--- config.mk ---
export PLATFORM = ihp-sg13g2
export DESIGN_NAME = fsm_mod_counter
export DESIGN_NICKNAME = d
export VERILOG_FILES = /design/src/rtl/fsm_mod_counter.sv
export SDC_FILE = /design/constraint.sdc
export NUM_CORES = 1
export LEC_CHECK = 0
export BUFFER_PORTS_ARGS = -buffer_cell sg13g2_buf_4
export CORE_UTILIZATION = 38
export CTS_CLUSTER_DIAMETER = 80
export DETAILED_ROUTE_END_ITERATION = 6
export PLACE_DENSITY = 0.66
export SYNTH_ARGS = -nofsm -noshare
export SYNTH_HDL_FRONTEND = slang
export SYNTH_SLANG_ARGS = --single-unit
--- constraint.sdc ---
create_clock -name clk -period 2.45 [get_ports clk]
set_input_delay 0.245 -clock clk [delete_from_list [all_inputs] [get_ports clk]]
set_output_delay 0.245 -clock clk [all_outputs]
set_load 0.02 [all_outputs]
--- src/rtl/fsm_mod_counter.sv ---
// Modulo counter sequenced by an up/down/saturate FSM with run-time limit,
// registered binary + Gray outputs and a terminal-count pulse.
module fsm_mod_counter #(
  parameter int WIDTH = 4
) (
  input  logic             clk,
  input  logic             reset,
  input  logic             clear,
  input  logic             en,
  input  logic             load,
  input  logic [WIDTH-1:0] load_val,
  input  logic [WIDTH-1:0] limit,
  input  logic [1:0]       mode,
  input  logic             saturate,
  output logic [WIDTH-1:0] count,
  output logic [WIDTH-1:0] count_gray,
  output logic             dir_o,
  output logic             tc,
  output logic             sat
);
  typedef enum logic [1:0] {S_UP, S_DOWN, S_SAT} state_t;

  localparam logic [1:0] M_UP = 2'd0, M_DOWN = 2'd1, M_PING = 2'd2, M_HOLD = 2'd3;

  state_t           state, state_nxt;
  logic [1:0]       sat_mode, sat_mode_nxt;
  logic [WIDTH-1:0] count_nxt;
  logic             tc_nxt, down, at_bnd, sat_hold;

  // S_SAT only stays put while the mode that caused it is still selected
  assign sat_hold = (state == S_SAT) && (mode == sat_mode);

  always_comb begin
    state_nxt    = state;
    count_nxt    = count;
    sat_mode_nxt = sat_mode;
    tc_nxt       = 1'b0;
    down         = 1'b0;
    at_bnd       = 1'b0;
    if (clear) begin
      state_nxt = S_UP;
      count_nxt = '0;
    end else if (load) begin
      count_nxt = (load_val > limit) ? limit : load_val;
      state_nxt = (mode == M_DOWN) ? S_DOWN : S_UP;
    end else if (en && mode != M_HOLD && !sat_hold) begin
      case (mode)
        M_UP:    down = 1'b0;
        M_DOWN:  down = 1'b1;
        // ping-pong leaving S_SAT resumes the direction it saturated in
        default: down = (state == S_SAT) ? (sat_mode == M_DOWN) : (state == S_DOWN);
      endcase
      at_bnd = down ? (count == '0) : (count >= limit);
      tc_nxt = at_bnd;
      if (!at_bnd) begin
        count_nxt = down ? count - WIDTH'(1) : count + WIDTH'(1);
        state_nxt = down ? S_DOWN : S_UP;
      end else if (mode != M_PING && saturate) begin
        state_nxt    = S_SAT;
        sat_mode_nxt = mode;
      end else if (mode == M_PING) begin
        count_nxt = (limit == '0) ? '0 : (down ? WIDTH'(1) : limit - WIDTH'(1));
        state_nxt = down ? S_UP : S_DOWN;
      end else begin
        count_nxt = down ? limit : '0;
        state_nxt = down ? S_DOWN : S_UP;
      end
    end
  end

  always_ff @(posedge clk or posedge reset) begin
    if (reset) begin
      state      <= S_UP;
      sat_mode   <= M_UP;
      count      <= '0;
      count_gray <= '0;
      dir_o      <= 1'b0;
      tc         <= 1'b0;
      sat        <= 1'b0;
    end else begin
      state      <= state_nxt;
      sat_mode   <= sat_mode_nxt;
      count      <= count_nxt;
      count_gray <= count_nxt ^ (count_nxt >> 1);
      dir_o      <= (state_nxt == S_DOWN);
      tc         <= tc_nxt;
      sat        <= (state_nxt == S_SAT);
    end
  end
endmodule

--- ihp-sg13g2_excerpts/config.mk ---
# Some lines of ihp-sg13g2/config.mk
# A value set with ?= is a default, which the design's own settings replace.
export DONT_USE_CELLS += \
sg13g2_lgcp_1 \
sg13g2_sighold \
sg13g2_slgcp_1 \
sg13g2_dfrbp_2
export CORE_MARGIN ?= 17.5
export PLACE_DENSITY ?= 0.65
export MIN_ROUTING_LAYER    ?= Metal2
export MAX_ROUTING_LAYER    ?= Metal5
--- ihp-sg13g2_excerpts/tech.lef ---
# Some lines of ihp-sg13g2/lef/sg13g2_tech.lef
LAYER Metal2
  TYPE ROUTING ;
  DIRECTION VERTICAL ;
  PITCH 0.48 ;
  WIDTH 0.20 ;
END Metal2
LAYER Metal3
  TYPE ROUTING ;
  DIRECTION HORIZONTAL ;
  PITCH 0.42 ;
  WIDTH 0.20 ;
END Metal3
LAYER Metal4
  TYPE ROUTING ;
  DIRECTION VERTICAL ;
  PITCH 0.48 ;
  WIDTH 0.20 ;
END Metal4
LAYER Metal5
  TYPE ROUTING ;
  DIRECTION HORIZONTAL ;
  PITCH 0.42 ;
  WIDTH 0.20 ;
END Metal5
# Some lines of ihp-sg13g2/lef/sg13g2_stdcell.lef
SITE CoreSite
  CLASS CORE ;
  SIZE 0.48 BY 3.78 ;
END CoreSite
--- ihp-sg13g2_excerpts/setRC.tcl ---
# Some lines of ihp-sg13g2/setRC.tcl
# kohm/um and pF/um, for estimates until the routed wires are extracted.
set_layer_rc -layer Metal2 -resistance 2.53519E-03 -capacitance 1.69121E-04
set_layer_rc -layer Metal3 -resistance 1.54329E-03 -capacitance 1.82832E-04
set_layer_rc -layer Metal4 -resistance 6.31424E-04 -capacitance 1.66454E-04
set_layer_rc -layer Metal5 -resistance 6.84051E-04 -capacitance 8.57431E-05
set_wire_rc -signal -resistance 2.07259E-03 -capacitance 1.73072E-04
set_wire_rc -clock -resistance 2.48603E-03 -capacitance 1.44812E-04
--- ihp-sg13g2_excerpts/cells.lib ---
/* Parts of the Liberty data used for synthesis and timing (excerpt, values as in the source). It
   holds, for a selection of cell families, the type with the most total area after synthesis of the
   first run. Some cells of the worst setup path after synthesis of the first run are included.
   Delay tables are given for some arcs of that path. Of an arc's conditions, only those that set
   its delay on the path are kept. Everything else is left out. */
/* ihp-sg13g2/lib/sg13g2_stdcell_typ_1p20V_25C.lib */
library (sg13g2_stdcell_typ_1p20V_25C) {
  delay_model : table_lookup;
  capacitive_load_unit (1,pf);
  leakage_power_unit : "1pW";
  time_unit : "1ns";
  voltage_unit : "1V";
  input_threshold_pct_fall : 50;
  input_threshold_pct_rise : 50;
  nom_temperature : 25;
  nom_voltage : 1.2;
  output_threshold_pct_fall : 50;
  output_threshold_pct_rise : 50;
  slew_lower_threshold_pct_fall : 20;
  slew_lower_threshold_pct_rise : 20;
  slew_upper_threshold_pct_fall : 80;
  slew_upper_threshold_pct_rise : 80;
  operating_conditions (sg13g2_stdcell_typ_1p20V_25C) {
    process : 1;
    temperature : 25;
    voltage : 1.2;
  }
  lu_table_template (TIMING_DELAY_7x7ds1) {
    variable_1 : input_net_transition;
    variable_2 : total_output_net_capacitance;
  }
  cell (sg13g2_a21oi_1) {
    area : 9.072;
    pin (Y) {
      direction : "output";
      function : "!((A1*A2)+B1)";
      max_capacitance : 0.3;
      timing () {
        related_pin : "B1";
        timing_sense : negative_unate;
        timing_type : combinational;
        when : "(A1 * !A2)";
        cell_rise (TIMING_DELAY_7x7ds1) {
          index_1 ("0.0186, 0.0966, 0.174, 0.3294, 0.6408, 1.263, 2.5074");
          index_2 ("0.001, 0.0234, 0.039, 0.0648, 0.108, 0.18, 0.3");
          values ( \
            "0.0442518, 0.177882, 0.26846, 0.41776, 0.667508, 1.08338, 1.7764", \
            "0.0714742, 0.213119, 0.303945, 0.453705, 0.703854, 1.11994, 1.81422", \
            "0.0880628, 0.246723, 0.338496, 0.488213, 0.738568, 1.15557, 1.84807", \
            "0.110441, 0.306734, 0.407092, 0.56081, 0.811394, 1.22783, 1.92065", \
            "0.141166, 0.397947, 0.520893, 0.695059, 0.958079, 1.3774, 2.0701", \
            "0.181362, 0.523613, 0.681658, 0.900786, 1.2082, 1.66193, 2.36418", \
            "0.233712, 0.687653, 0.901985, 1.1898, 1.58521, 2.13159, 2.91669" \
          );
        }
      }
    }
    pin (A1) {
      direction : "input";
      capacitance : 0.00301392;
    }
    pin (A2) {
      direction : "input";
      capacitance : 0.00304949;
    }
    pin (B1) {
      direction : "input";
      capacitance : 0.00287829;
    }
  }
  cell (sg13g2_dfrbpq_1) {
    area : 48.9888;
    cell_leakage_power : 510.516;
    pin (Q) {
      direction : "output";
      function : "IQ";
      max_capacitance : 0.3;
    }
    pin (CLK) {
      direction : "input";
      capacitance : 0.00276968;
    }
    pin (D) {
      direction : "input";
      capacitance : 0.00141962;
    }
    pin (RESET_B) {
      direction : "input";
      capacitance : 0.00508666;
    }
    ff (IQ,IQN) {
      clear : "RESET_B'";
      clocked_on : "CLK";
      next_state : "D";
    }
  }
  cell (sg13g2_mux2_1) {
    area : 18.144;
    cell_leakage_power : 246.339;
    pin (X) {
      direction : "output";
      function : "(!S*A0)+(S*A1)";
      max_capacitance : 0.3;
    }
    pin (A0) {
      direction : "input";
      capacitance : 0.00278055;
    }
    pin (A1) {
      direction : "input";
      capacitance : 0.00288461;
    }
    pin (S) {
      direction : "input";
      capacitance : 0.00505031;
    }
  }
  cell (sg13g2_nand2_1) {
    area : 7.2576;
    cell_leakage_power : 81.2456;
    pin (Y) {
      direction : "output";
      function : "!(A*B)";
      max_capacitance : 0.3;
    }
    pin (A) {
      direction : "input";
      capacitance : 0.00288593;
    }
    pin (B) {
      direction : "input";
      capacitance : 0.00297812;
    }
  }
  cell (sg13g2_nor2_1) {
    area : 7.2576;
    cell_leakage_power : 82.9235;
    pin (Y) {
      direction : "output";
      function : "!(A+B)";
      max_capacitance : 0.3;
      timing () {
        related_pin : "B";
        timing_sense : negative_unate;
        timing_type : combinational;
        cell_fall (TIMING_DELAY_7x7ds1) {
          index_1 ("0.0186, 0.0966, 0.174, 0.3294, 0.6408, 1.263, 2.5074");
          index_2 ("0.001, 0.0234, 0.039, 0.0648, 0.108, 0.18, 0.3");
          values ( \
            "0.0219387, 0.0737406, 0.108211, 0.165142, 0.260506, 0.419373, 0.68405", \
            "0.0431965, 0.119781, 0.157191, 0.215366, 0.310773, 0.469518, 0.734276", \
            "0.0545436, 0.154157, 0.198188, 0.261703, 0.359724, 0.518755, 0.783124", \
            "0.0688692, 0.205559, 0.262306, 0.339533, 0.449556, 0.615191, 0.880689", \
            "0.0873237, 0.280785, 0.358076, 0.459941, 0.597672, 0.790102, 1.0737", \
            "0.10902, 0.384406, 0.495475, 0.63532, 0.822689, 1.06863, 1.40788", \
            "0.131103, 0.515321, 0.67762, 0.882984, 1.14255, 1.48329, 1.92656" \
          );
        }
      }
    }
    pin (A) {
      direction : "input";
      capacitance : 0.00304068;
    }
    pin (B) {
      direction : "input";
      capacitance : 0.00291906;
    }
  }
  cell (sg13g2_o21ai_1) {
    area : 9.072;
    cell_leakage_power : 126.64;
    pin (Y) {
      direction : "output";
      function : "!((A1+A2)*B1)";
      max_capacitance : 0.3;
      timing () {
        related_pin : "A2";
        timing_sense : negative_unate;
        timing_type : combinational;
        cell_rise (TIMING_DELAY_7x7ds1) {
          index_1 ("0.0186, 0.0966, 0.174, 0.3294, 0.6408, 1.263, 2.5074");
          index_2 ("0.001, 0.0234, 0.039, 0.0648, 0.108, 0.18, 0.3");
          values ( \
            "0.0584838, 0.216364, 0.323736, 0.501108, 0.797254, 1.29094, 2.11355", \
            "0.0878974, 0.251992, 0.359716, 0.537206, 0.834034, 1.32767, 2.1505", \
            "0.108542, 0.286795, 0.394957, 0.572486, 0.869307, 1.3633, 2.186", \
            "0.138326, 0.351492, 0.466028, 0.646014, 0.942668, 1.43697, 2.25916", \
            "0.182284, 0.454787, 0.590403, 0.787454, 1.09313, 1.58775, 2.4096", \
            "0.246029, 0.602823, 0.773941, 1.01491, 1.36082, 1.8818, 2.7062", \
            "0.341258, 0.812032, 1.03885, 1.34698, 1.78162, 2.39048, 3.28783" \
          );
        }
      }
    }
    pin (A1) {
      direction : "input";
      capacitance : 0.00337155;
    }
    pin (A2) {
      direction : "input";
      capacitance : 0.0033406;
    }
    pin (B1) {
      direction : "input";
      capacitance : 0.00320963;
    }
  }
}
---- Word level (Yosys, flattened, before mapping) ----
Index checks and enable logic that the tools add are counted.
word-level totals
  bits in registers ....................... 15
  latch bits .............................. 0
  bits in writable memories ............... 0
  bits in read-only memories .............. 0
  bits of input ports ..................... 16
  output and inout bits ................... 11
  memories kept ........................... 0
operators by class
  add/subtract/negate cells ............... 3
  multipliers ............................. 0
  div/mod/pow operators ................... 0
  $lt $le $gt $ge ......................... 2
  equality and inequality tests ........... 10
  shift operators ......................... 0
  multiplexer cells ....................... 29
  bitwise gates (word level) .............. 3
  reductions and logical operators ........ 9
operator list
  cell                                                                 number
  4-bit 2-to-1 mux                                                     11
  1-bit 2-to-1 mux                                                     12
  2-bit 2-to-1 mux                                                     5
  2-bit by 1-bit == test with 1-bit output (second input constant)     4
  4-bit zero test                                                      2
  4-bit by 1-bit subtractor with 4-bit output (second input constant)  2
  2-bit == test (second input constant)                                3
  5-bit AND reduction                                                  1
  4-bit by 1-bit adder with 4-bit output (second input constant)       1
  4-bit greater-or-equal comparator                                    1
  4-bit greater-than comparator                                        1
  1-bit logical AND                                                    4
  2-bit != test (second input constant)                                2
  4-bit by 3-bit XOR with 4-bit output                                 1
  2-bit == test                                                        1
  2-bit zero test                                                      1
  1-bit NOT                                                            2
  1-bit case mux with 2 select lines                                   1
  1-bit zero test                                                      1

---- Longest topological paths before layout ----
Gate-level depths: netlist of the first run.
  word-level depth ........................ 16
  depth in mapped cells ................... 12
  depth with buffers taken out ............ 9

---- Least setup slack after synthesis of the first run ----
No wires, ideal clock.
  kind .................................... input-to-reg
  start point ............................. input port limit[2]
  end point ............................... register count_gray[2]
  library setup time ...................... 118 ps
  arrival time ............................ 1362 ps
  required time ........................... 2332 ps
  path slack .............................. 970 ps
  cell stages on the path ................. 10
  path buffers ............................ 2
  cells stage by stage .................... buf_1 -> a21oi_1 -> nor2_1 -> o21ai_1 -> mux2_1 -> buf_4 -> mux2_1 -> o21ai_1 -> nor2b_2 -> mux2_1
on the way
  longest elaborated chain between the ends .. 10
RTL lines
  item                                         line  source
  start: declaration                           12    input logic [WIDTH-1:0] limit,
  4-bit by 1-bit subtractor with 4-bit output  62    count_nxt = (limit == '0) ? '0 : (down ? WIDTH'(1) : limit - WIDTH'(1));
  4-bit 2-to-1 mux (2 in series)               62
  4-bit 2-to-1 mux                             61    end else if (mode == M_PING) begin
  4-bit 2-to-1 mux                             58    end else if (mode != M_PING && saturate) begin
  4-bit 2-to-1 mux                             55    if (!at_bnd) begin
  4-bit 2-to-1 mux                             46    end else if (en && mode != M_HOLD && !sat_hold) begin
  4-bit 2-to-1 mux (*)                         43    end else if (load) begin
  4-bit 2-to-1 mux (*)                         40    if (clear) begin
  named net count_nxt[2]                       27    logic [WIDTH-1:0] count_nxt;
  4-bit by 3-bit XOR with 4-bit output (*)     84    count_gray <= count_nxt ^ (count_nxt >> 1);
  end signal: assignment                       84
  end: declaration                             16    output logic [WIDTH-1:0] count_gray,
The timed path passes the listed nets; every way through them passes the cells marked *.
A chain may end at the register's enable or synchronous reset.

---- Final worst setup path of the first run ----
  start point ............................. register state[1]
  end point ............................... register count_gray[2]
on the way
  longest elaborated chain between the ends .. 15
RTL lines
  item                                                                       line    source
  start: declaration                                                         25      state_t state, state_nxt;
  start signal: assignment                                                   81      state <= state_nxt;
  2-bit by 1-bit == test with 1-bit output or 2-bit == test (tied branches)  51, 31
  1-bit 2-to-1 mux                                                           51      default: down = (state == S_SAT) ? (sat_mode == M_DOWN) : (state == S_DOWN);
  1-bit case mux with 2 select lines                                         47      case (mode)
  1-bit 2-to-1 mux                                                           46
  1-bit 2-to-1 mux                                                           43
  1-bit 2-to-1 mux                                                           40
  4-bit 2-to-1 mux (2 in series)                                             62
  4-bit 2-to-1 mux                                                           61
  4-bit 2-to-1 mux                                                           58
  4-bit 2-to-1 mux                                                           55
  4-bit 2-to-1 mux (*)                                                       46
  4-bit 2-to-1 mux (*)                                                       43
  4-bit 2-to-1 mux (*)                                                       40
  named net count_nxt[2]                                                     27
  4-bit by 3-bit XOR with 4-bit output (*)                                   84
The timed path passes the listed nets; every way through them passes the cells marked *. The select of a mux whose other input is x is not followed.

---- Cells and area after synthesis of the first run, for the excerpt's cell types ----
cells by type
  cell type                      number  total area (µm²)
  dfrbpq_1                       14      685.8
  mux2_1                         9       163.3
  nor2_1                         21      152.4
  o21ai_1                        13      117.9
  nand2_1                        13      94.3
  a21oi_1                        10      90.7
  types not in the excerpt (22)  86      867.1
  total                          166     2171.6

---- Slew, load and delay along the worst setup path after synthesis of the first run ----
No wires, ideal clock.
launch
  kind .................................... input-to-reg
  arrival at the input port ............... 0.2450 ns
arc by arc
  cell type  timing arc  edge in and out  input transition (ns)  load capacitance (pF)  arc delay (ns)  output arrival (ns)
  buf_1      A->X        fall->fall       0.0000                 0.0279                 0.1099          0.3549
  a21oi_1    B1->Y       fall->rise       0.0932                 0.0030                 0.0829          0.4377
  nor2_1     B->Y        rise->fall       0.0641                 0.0033                 0.0411          0.4788
  o21ai_1    A1->Y       fall->rise       0.0275                 0.0087                 0.1239          0.6027
  mux2_1     A0->X       rise->rise       0.1244                 0.0039                 0.1302          0.7329
  buf_4      A->X        rise->rise       0.0358                 0.0295                 0.1034          0.8363
  mux2_1     S->X        rise->fall       0.0467                 0.0032                 0.1570          0.9933
  o21ai_1    A2->Y       fall->rise       0.0360                 0.0114                 0.1388          1.1321
  nor2b_2    B_N->Y      rise->rise       0.1488                 0.0043                 0.1435          1.2756
  mux2_1     A1->X       rise->rise       0.0440                 0.0014                 0.0860          1.3616
at the end point
  arrival time ............................ 1.3616 ns
  required time ........................... 2.3321 ns
  path slack .............................. 0.9704 ns

==> results of run 1 <==
==> cell usage after synthesis (4+ instances only) <==
cell type / count
and2_1: 6
o21ai_1: 13
a21o_1: 4
nand2b_1: 10
dfrbpq_1: 14
buf_1: 6
a221oi_1: 6
mux2_1: 9
nor2_1: 21
nor2b_1: 8
inv_1: 11
nand2_1: 13
a21oi_1: 10
a22oi_1: 6
xnor2_1: 4
nor3_1: 6
==> logic make-up after synthesis <==
group                  count (synthesis)  synth area share [%]
multiplexers                           9                 7.520
AO/OA/AOI/OAI                         41                 20.29
XOR/XNOR                               5                 3.342
buffers and inverters                 20                 6.517
flip-flops                            14                 31.58
AND/OR/NAND/NOR                       77                 30.75
==> layer usage <==
| metal | wire length, um | up-vias | share of wire, % |
|---|---|---|---|
| Metal3 | 1836 | 25 | 42 |
| Metal2 | 2388 | 539 | 55 |
| Metal4 | 136 | 0 | 3.1 |
| Metal1 | - | 636 | - |
| Metal5 | 0 | - | 0 |
==> metrics by stage <==
step           util, %  total power [uW]
6_report         47.64             605.2
5_1_grt          47.64             634.7
4_1_cts          47.64             609.4
3_5_place_dp     46.83             522.8
3_3_place_gp     46.83             518.7
2_1_floorplan        -             465.5
==> worst paths after layout <==
path	startpoint	endpoint	cells past startpoint
max in group asynchronous	reset	count[2]$_DFF_PP0_	3
worst min register to register	sat_mode[1]$_DFFE_PP0P_	sat_mode[1]$_DFFE_PP0P_	1
min in group asynchronous	reset	tc$_DFF_PP0_	2
worst min-delay path	clear	state[1]$_DFF_PP0_	2
worst max register to register	state[1]$_DFF_PP0_	count_gray[2]$_DFF_PP0_	9
worst max-delay path	state[1]$_DFF_PP0_	count_gray[2]$_DFF_PP0_	9
==> where the power goes <==
group          internal (uW)  switching (uW)  total, uW
clock                   45.1            40.8       86.0
sequential               335            11.4        346
combinational           85.9            87.1        173
total                    466             139        605
==> registers in the layout (all words and copies together), names as in the netlist <==
register and cells:
dir_o 1, state 2, sat_mode 2, count 4, sat 1, tc 1
count_gray 3
==> area by class of cell <==
| class | count | area (sq um) |
|---|---|---|
| fill | 333 | 2816 |
| multi-input combinational | 132 | 1344 |
| sequential | 14 | 685.8 |
| timing repair buffer | 33 | 428.2 |
| inverter | 11 | 59.88 |
| clock buffer | 3 | 43.55 |
==> flow_summary.ini, run 1 <==
[setup_path]
crit_family = compound AO/OA/AOI/OAI gates
critPathSlowestCell = dfrbpq_1
critPathBufInv = 1
cp_common_cell = mux2_1
crit_fanout = 7
cp_slowest_stage_delay_ns = 0.20
crit_type = reg2reg
r2r_slack_ns = 0.68
worst_setup_path_start_kind = register
arrival_ns = 1.83
worstPathCellList = nor2b_1 -> a21oi_2 -> a21oi_2 -> mux2_1 -> buf_1 -> mux2_1 -> o21ai_1 -> nor2b_2 -> mux2_1
cp-end-kind = register
required_ns = 2.51

[clock_network]
ctsHoldBuffers = 0
cts-root-buf = buf_4
clock_latency_ns = 0.17
htreeDepth = 1
cts_post_setup_buffers_inserted = 0
clock_sinks = 14
numCtsBuffers = 3
ctsResizeCount = 0
clkTransAtPathRegs_ns = 0.04
cts_buffer_depth = 2
cts_tree = done

[drt]
dr.first_iter.drc_count = 83
viasPerCell = 6.218
wire_per_inst_um = 22.60
ant_nets = 0
drc = 0
routed-via-count = 1200
dr.pass1.iters = 4
routed_wl_um = 4362

[grt]
grt_max_degree = 9
metal3_usage_pct = 7.277
grtUsageTotal_pct = 4.993
grt.overflow.total = 0
gr-max-usage-layer = Metal2
use_metal2_pct = 13.52
grt_pass1_wl_um = 7185
use_metal4_pct = 0
antenna_found_initial = 0
grt_pass1_vias = 1212

[floorplan]
core_sq_um = 5378
die-area_sq_um = 12230
num_rows = 19
die-width_um = 110.6
ios = 27
taps = 0
die_h_um = 110.6
start_util_pct = 40.38

[placement]
dp_hpwl_um = 3590
placed_cell_area_sq_um = 2518
gpl.final_weighted_congestion = 0.4922
place_ws_ns = 0.6808
portBuffers = 26
dpl.cell_count = 190

[synth]
synthTopCellsByArea = dfrbpq_1 (32%), mux2_1 (7.5%), nor2_1 (7.0%), o21ai_1 (5.4%), nand2_1 (4.3%)
synth_cell_types = 28
netlist_area_sq_um = 2172
yosysWarnings = 1
synth-seq-cells = 14
yosysSeqAreaShare_pct = 31.58
yosys.area.top_type = dfrbpq_1
syn-instance-count = 166
syn_avg_cell_area_sq_um = 13.08
yosysTopAreaCellShare_pct = 31.58
synth_ff_type = dfrbpq_1
syn_nets = 182

[sta]
fin_tns_setup_ns = 0
worst_slew_pin_slew_ns = 0.2255
min_period_ns = 1.769
drv_fanout = 0
slew_viol_final = 0
fmax_ghz = 0.5653
setup_viol = 0
max-slew-margin-rel_pct = 91.01
final.setup.worst_slack_ns = 0.6812
finalCritPeriodShare_pct = 72.20
hold_viol_final = 0
hold_ws_ns = 0.2395
rsz0062_at_grt = false
skew_ns = 0.0006025

[layout]
layout_commonest_cell = buf_4
final_cell_area_sq_um = 2562
syn_to_final_growth_pct = 17.96
instances_no_fill = 193
drive_gt1_share_pct = 16.58
final_cell_mix = buf_4 (29), nor2_1 (21), dfrbpq_1 (14)
antenna_cells = 0
nets = 211

[flow_run]
drv_cap = 0

[power]
cellPowerDensity_nw_per_um2 = 236.2
leakagePower_uw = 0.1886
peakVddDrop_mv = 1.415

[worst_hold_path]
hp-class = in2reg

[outcome]
status = complete, no violations
No activity file was read; power rests on OpenSTA's default activity.
==> run 2: changes to the inputs <==
clock period = 1.7 ns   (was 2.45 ns; I/O delays follow)
==> flow_summary.ini, run 2 (same netlist as run 1, synthesis figures left out) <==
[outcome]
status = complete, no violations

[sta]
setup_viol = 0
max-slew-margin-rel_pct = 91.56
drv_fanout = 0
slew_viol_final = 0
finalCritPeriodShare_pct = 94.91
fmax_ghz = 0.6198
min_period_ns = 1.613
worst_slew_pin_slew_ns = 0.2115
rsz0062_at_grt = true
skew_ns = 0.001325
hold_viol_final = 0

[setup_path]
crit_fanout = 6
worst_setup_path_start_kind = register
critPathSlowestCell = dfrbpq_1
arrival_ns = 1.67
rr_worst_depth = 9
cp-end-kind = register
required_ns = 1.76
crit_type = reg2reg
cp_slowest_stage_delay_ns = 0.20
worstPathCellList = nor2b_1 -> a21oi_2 -> a21oi_2 -> mux2_1 -> xnor2_1 -> mux2_1 -> o21ai_1 -> nor2b_2 -> mux2_1
cp_common_cell = mux2_1

[power]
cellPowerDensity_nw_per_um2 = 337.7
peakVddDrop_mv = 2.561
leakagePower_uw = 0.1826

[clock_network]
cts-root-buf = buf_4
cts_buffer_depth = 2
ctsHoldBuffers = 0
numCtsBuffers = 3
clock_sinks = 14
cts_tree = done
clock_latency_ns = 0.17
htreeDepth = 1
clkTransAtPathRegs_ns = 0.05

[placement]
placed_cell_area_sq_um = 2547
portBuffers = 26
dp_hpwl_um = 3809
dpl.cell_count = 194
gpl.final_weighted_congestion = 0.4950

[floorplan]
ios = 27
core_sq_um = 5378
die-width_um = 110.6
die-area_sq_um = 12230
num_rows = 19
die_h_um = 110.6
taps = 0
start_util_pct = 40.38

[layout]
layout_commonest_cell = buf_4
drive_gt1_share_pct = 16.83
largest_reg_flops = 4
nets = 220
final_cell_mix = buf_4 (29), nor2_1 (21), buf_1 (16)
largest_registers = count x4, count_gray x3
ff_latch_area_sq_um = 685.8
n_fill_cell = 342
multi_input_area_sq_um = 1350
syn_to_final_growth_pct = 21.22
final_cell_area_sq_um = 2633
instances_no_fill = 202
antenna_cells = 0
largest_register = count

[grt]
grt.overflow.total = 0
grt_pass1_vias = 1266
grtUsageTotal_pct = 5.322
grt_max_degree = 9
antenna_found_initial = 0
grt_pass1_wl_um = 7545

[drt]
dr.pass1.iters = 4
viasPerCell = 6.005
dr.first_iter.drc_count = 59
wire_per_inst_um = 22.86
ant_nets = 0
drc = 0
routed-via-count = 1213
routed_wl_um = 4617

[flow_run]
drv_cap = 0

[worst_hold_path]
hp-class = in2reg
hold_depth = 2
==> run 2: layer usage <==
metal	GRT usage (%)	wire length, um	vias to the layer above
Metal1	-	-	652
Metal2	14.31	2676	545
Metal4	0	55	0
Metal5	0	0	-
Metal3	7.835	1885	16
==> run 2: critical path, delay by kind of cell (launching register included) <==
kind	cells	cell delay, ns
flops	1	0.20
compound gates	3	0.45
xor+xnor	1	0.10
simple gates	2	0.31
mux	3	0.42
==> run 2: where the power goes <==
part	total (uW)	internal, uW	switching (uW)
logic	263	131	132
registers	498	482	16.1
clock network	128	65.1	62.5
==> run 2: repair_timing <==
item	in CTS	in global routing
gates resized for setup	0	2
setup buffers	0	5
endpoints found under the setup margin	0	5
==> run 2: final timing paths <==
check / start / end / slack (ns)
max in group asynchronous: reset / count[2]$_DFF_PP0_ / 1.08
worst max register to register: state[1]$_DFF_PP0_ / count_gray[2]$_DFF_PP0_ / 0.09
worst min-delay path: clear / state[1]$_DFF_PP0_ / 0.17
worst min register to register: sat_mode[1]$_DFFE_PP0P_ / sat_mode[1]$_DFFE_PP0P_ / 0.32
min in group asynchronous: reset / tc$_DFF_PP0_ / 0.36
worst max-delay path: state[1]$_DFF_PP0_ / count_gray[2]$_DFF_PP0_ / 0.09
==> run 2: cell type report <==
class | instances | area share (%)
clock buffer | 3 | 1.654
inverter | 11 | 2.274
multi-input combinational | 132 | 51.27
sequential | 14 | 26.05
timing repair buffer | 42 | 18.75
==> run 2: metrics by stage <==
step / utilization [%] / hold slack, ns / total power, uW / TNS [ns] / setup slack [ns]
final: 48.95 / 0.1671 / 888.9 / 0 / 0.08657
after global routing: 48.95 / 0.1629 / 930.1 / -0.02536 / -0.02020
after CTS: 48.18 / 0.1644 / 886.0 / 0 / 0.04609
after detailed placement: 47.37 / 0.3001 / 758.2 / 0 / 0.06983
after global placement: 47.37 / 0.2980 / 750.7 / 0 / 0.1393
after floorplan: - / 0.2774 / 670.9 / 0 / 0.2282
==> run 3: changes to the inputs <==
CTS_CLUSTER_DIAMETER = unset   (was 80)
PLACE_DENSITY = 0.68   (was 0.66)
clock period = 1.3 ns   (was 1.7 ns; I/O delays follow)
==> flow_summary.ini, run 3 (same netlist as run 1, synthesis figures left out) <==
[drt]
dr.pass1.iters = 4
wire_per_inst_um = 20.96
routed-via-count = 1425
routed_wl_um = 5219
dr.first_iter.drc_count = 118
viasPerCell = 5.723
drc = 0
ant_nets = 0

[grt]
grt_max_degree = 9
grtUsageTotal_pct = 6.083
grt_pass1_vias = 1444
antenna_found_initial = 0
grt.overflow.total = 0
grt_pass1_wl_um = 8625

[layout]
largest_register = count
layout_commonest_cell = buf_1
nets = 266
ff_latch_area_sq_um = 694.9
n_fill_cell = 331
drive_gt1_share_pct = 25.30
antenna_cells = 0
largest_reg_flops = 4
largest_registers = count x4, count_gray x3
final_cell_area_sq_um = 3095
multi_input_area_sq_um = 1392
final_cell_mix = buf_1 (49), buf_4 (29), nor2_1 (20)
syn_to_final_growth_pct = 42.52

[clock_network]
numCtsBuffers = 3
clock_latency_ns = 0.17
htreeDepth = 1
ctsHoldBuffers = 0
clock_sinks = 14
cts-root-buf = buf_4
clkTransAtPathRegs_ns = 0.05
cts_buffer_depth = 2
cts_tree = done

[power]
peakVddDrop_mv = 2.632
cellPowerDensity_nw_per_um2 = 409.8
leakagePower_uw = 0.1572

[sta]
skew_ns = 0.002238
min_period_ns = 1.470
hold_viol_final = 0
fin_tns_setup_ns = -1.160
finalCritPeriodShare_pct = 113.0
max-slew-margin-rel_pct = 91.39
setup_viol = 13
hold_ws_ns = 0.1391
worst_slew_pin_slew_ns = 0.2160
slew_viol_final = 0
final.setup.worst_slack_ns = -0.1696
rsz0062_at_grt = true
fmax_ghz = 0.6805
drv_fanout = 0

[setup_path]
worst_setup_path_start_kind = register
cp-end-kind = register
critPathBufInv = 1
endpoint = count_gray[2]$_DFF_PP0_
crit_fanout = 4
rr_worst_depth = 10
r2r_slack_ns = -0.17
worstPathCellList = nor2b_2 -> a21oi_2 -> a21oi_2 -> mux2_1 -> xnor2_1 -> mux2_1 -> o21ai_1 -> buf_2 -> nor2_2 -> mux2_1
critPathSlowestCell = dfrbpq_2
crit_family = multiplexers
reg2reg_from = state[1]$_DFF_PP0_
cp_common_cell = mux2_1
cp_slowest_stage_delay_ns = 0.19
crit_type = reg2reg
required_ns = 1.36
r2r_end = count_gray[2]$_DFF_PP0_
crit_start = state[1]$_DFF_PP0_
path_depth = 10
arrival_ns = 1.53

[floorplan]
ios = 27
start_util_pct = 40.38
taps = 0
core_sq_um = 5378
num_rows = 19
die-width_um = 110.6
die-area_sq_um = 12230
die_h_um = 110.6

[placement]
dp_hpwl_um = 4294
gpl.final_weighted_congestion = 0.5074
portBuffers = 26
placed_cell_area_sq_um = 2907

[outcome]
violations = setup timing
status = complete, but fails checks

[worst_hold_path]
hp-class = in2reg

[flow_run]
drv_cap = 0
-- run 3: cell count changes in the layout (fill, tap and decap cells not counted), moves of 3 or more --
cell | before | now
dfrbpq_2 | 0 | 5
dfrbpq_1 | 14 | 9
buf_1 | 16 | 49
buf_8 | 0 | 3
buf_2 | 0 | 11
-- run 3: worst reg2reg max path, delay by kind of cell, from the launching register on --
| kind | cells | stage delay [ns] |
|---|---|---|
| flops | 1 | 0.19 |
| simple gates | 2 | 0.15 |
| xor+xnor | 1 | 0.10 |
| mux | 3 | 0.44 |
| compound gates | 3 | 0.35 |
| buf+inv | 1 | 0.12 |
-- run 3: final cells by class --
cell class / count / area share [%]
multi-input combinational: 132 / 44.96
timing repair buffer: 88 / 28.96
sequential: 14 / 22.45
inverter: 11 / 1.993
clock buffer: 4 / 1.641
-- run 3: repair_timing --
action	in CTS	in global routing
hold endpoints to repair	0	0
setup endpoints to repair	9	14
resized for setup	9	7
pin swaps	6	3
setup buffers	5	5
-- run 3: worst min-delay path by stage --
stage	startpoint	end	slack, ns	cells past startpoint
floorplan	sat_mode[1]$_DFFE_PP0P_	sat_mode[1]$_DFFE_PP0P_	0.29	1
global placement	clear	state[1]$_DFF_PP0_	0.32	2
detailed placement	clear	state[1]$_DFF_PP0_	0.32	2
CTS	clear	state[1]$_DFF_PP0_	0.13	2
global route	clear	state[1]$_DFF_PP0_	0.14	2
finish	clear	state[1]$_DFF_PP0_	0.14	2
-- run 3: layer usage --
metal	vias to the layer above	part of all wire, %	track usage (%)	routed length [um]
Metal3	50	40	8.832	2074
Metal5	-	0.54	0	28
Metal1	746	-	-	-
Metal2	627	57	16.52	2950
Metal4	2	3.2	0	165
-- run 3: power by group --
group | internal [uW] | switching [uW]
Clock | 93.7 | 85.6
Combinational | 237 | 203
Sequential | 634 | 14.9
-- run 3: metrics by stage --
step / util [%] / power (uW) / worst slack, ns / cells
3_3_place_gp: 54.05 / 1040 / -0.1177 / 237
6_report: 57.56 / 1268 / -0.1696 / 249
5_1_grt: 57.56 / 1336 / -0.3029 / 249
2_1_floorplan: - / 884.9 / -0.1243 / 166
3_5_place_dp: 54.05 / 1052 / -0.1649 / 237
4_1_cts: 56.68 / 1260 / -0.1658 / 246
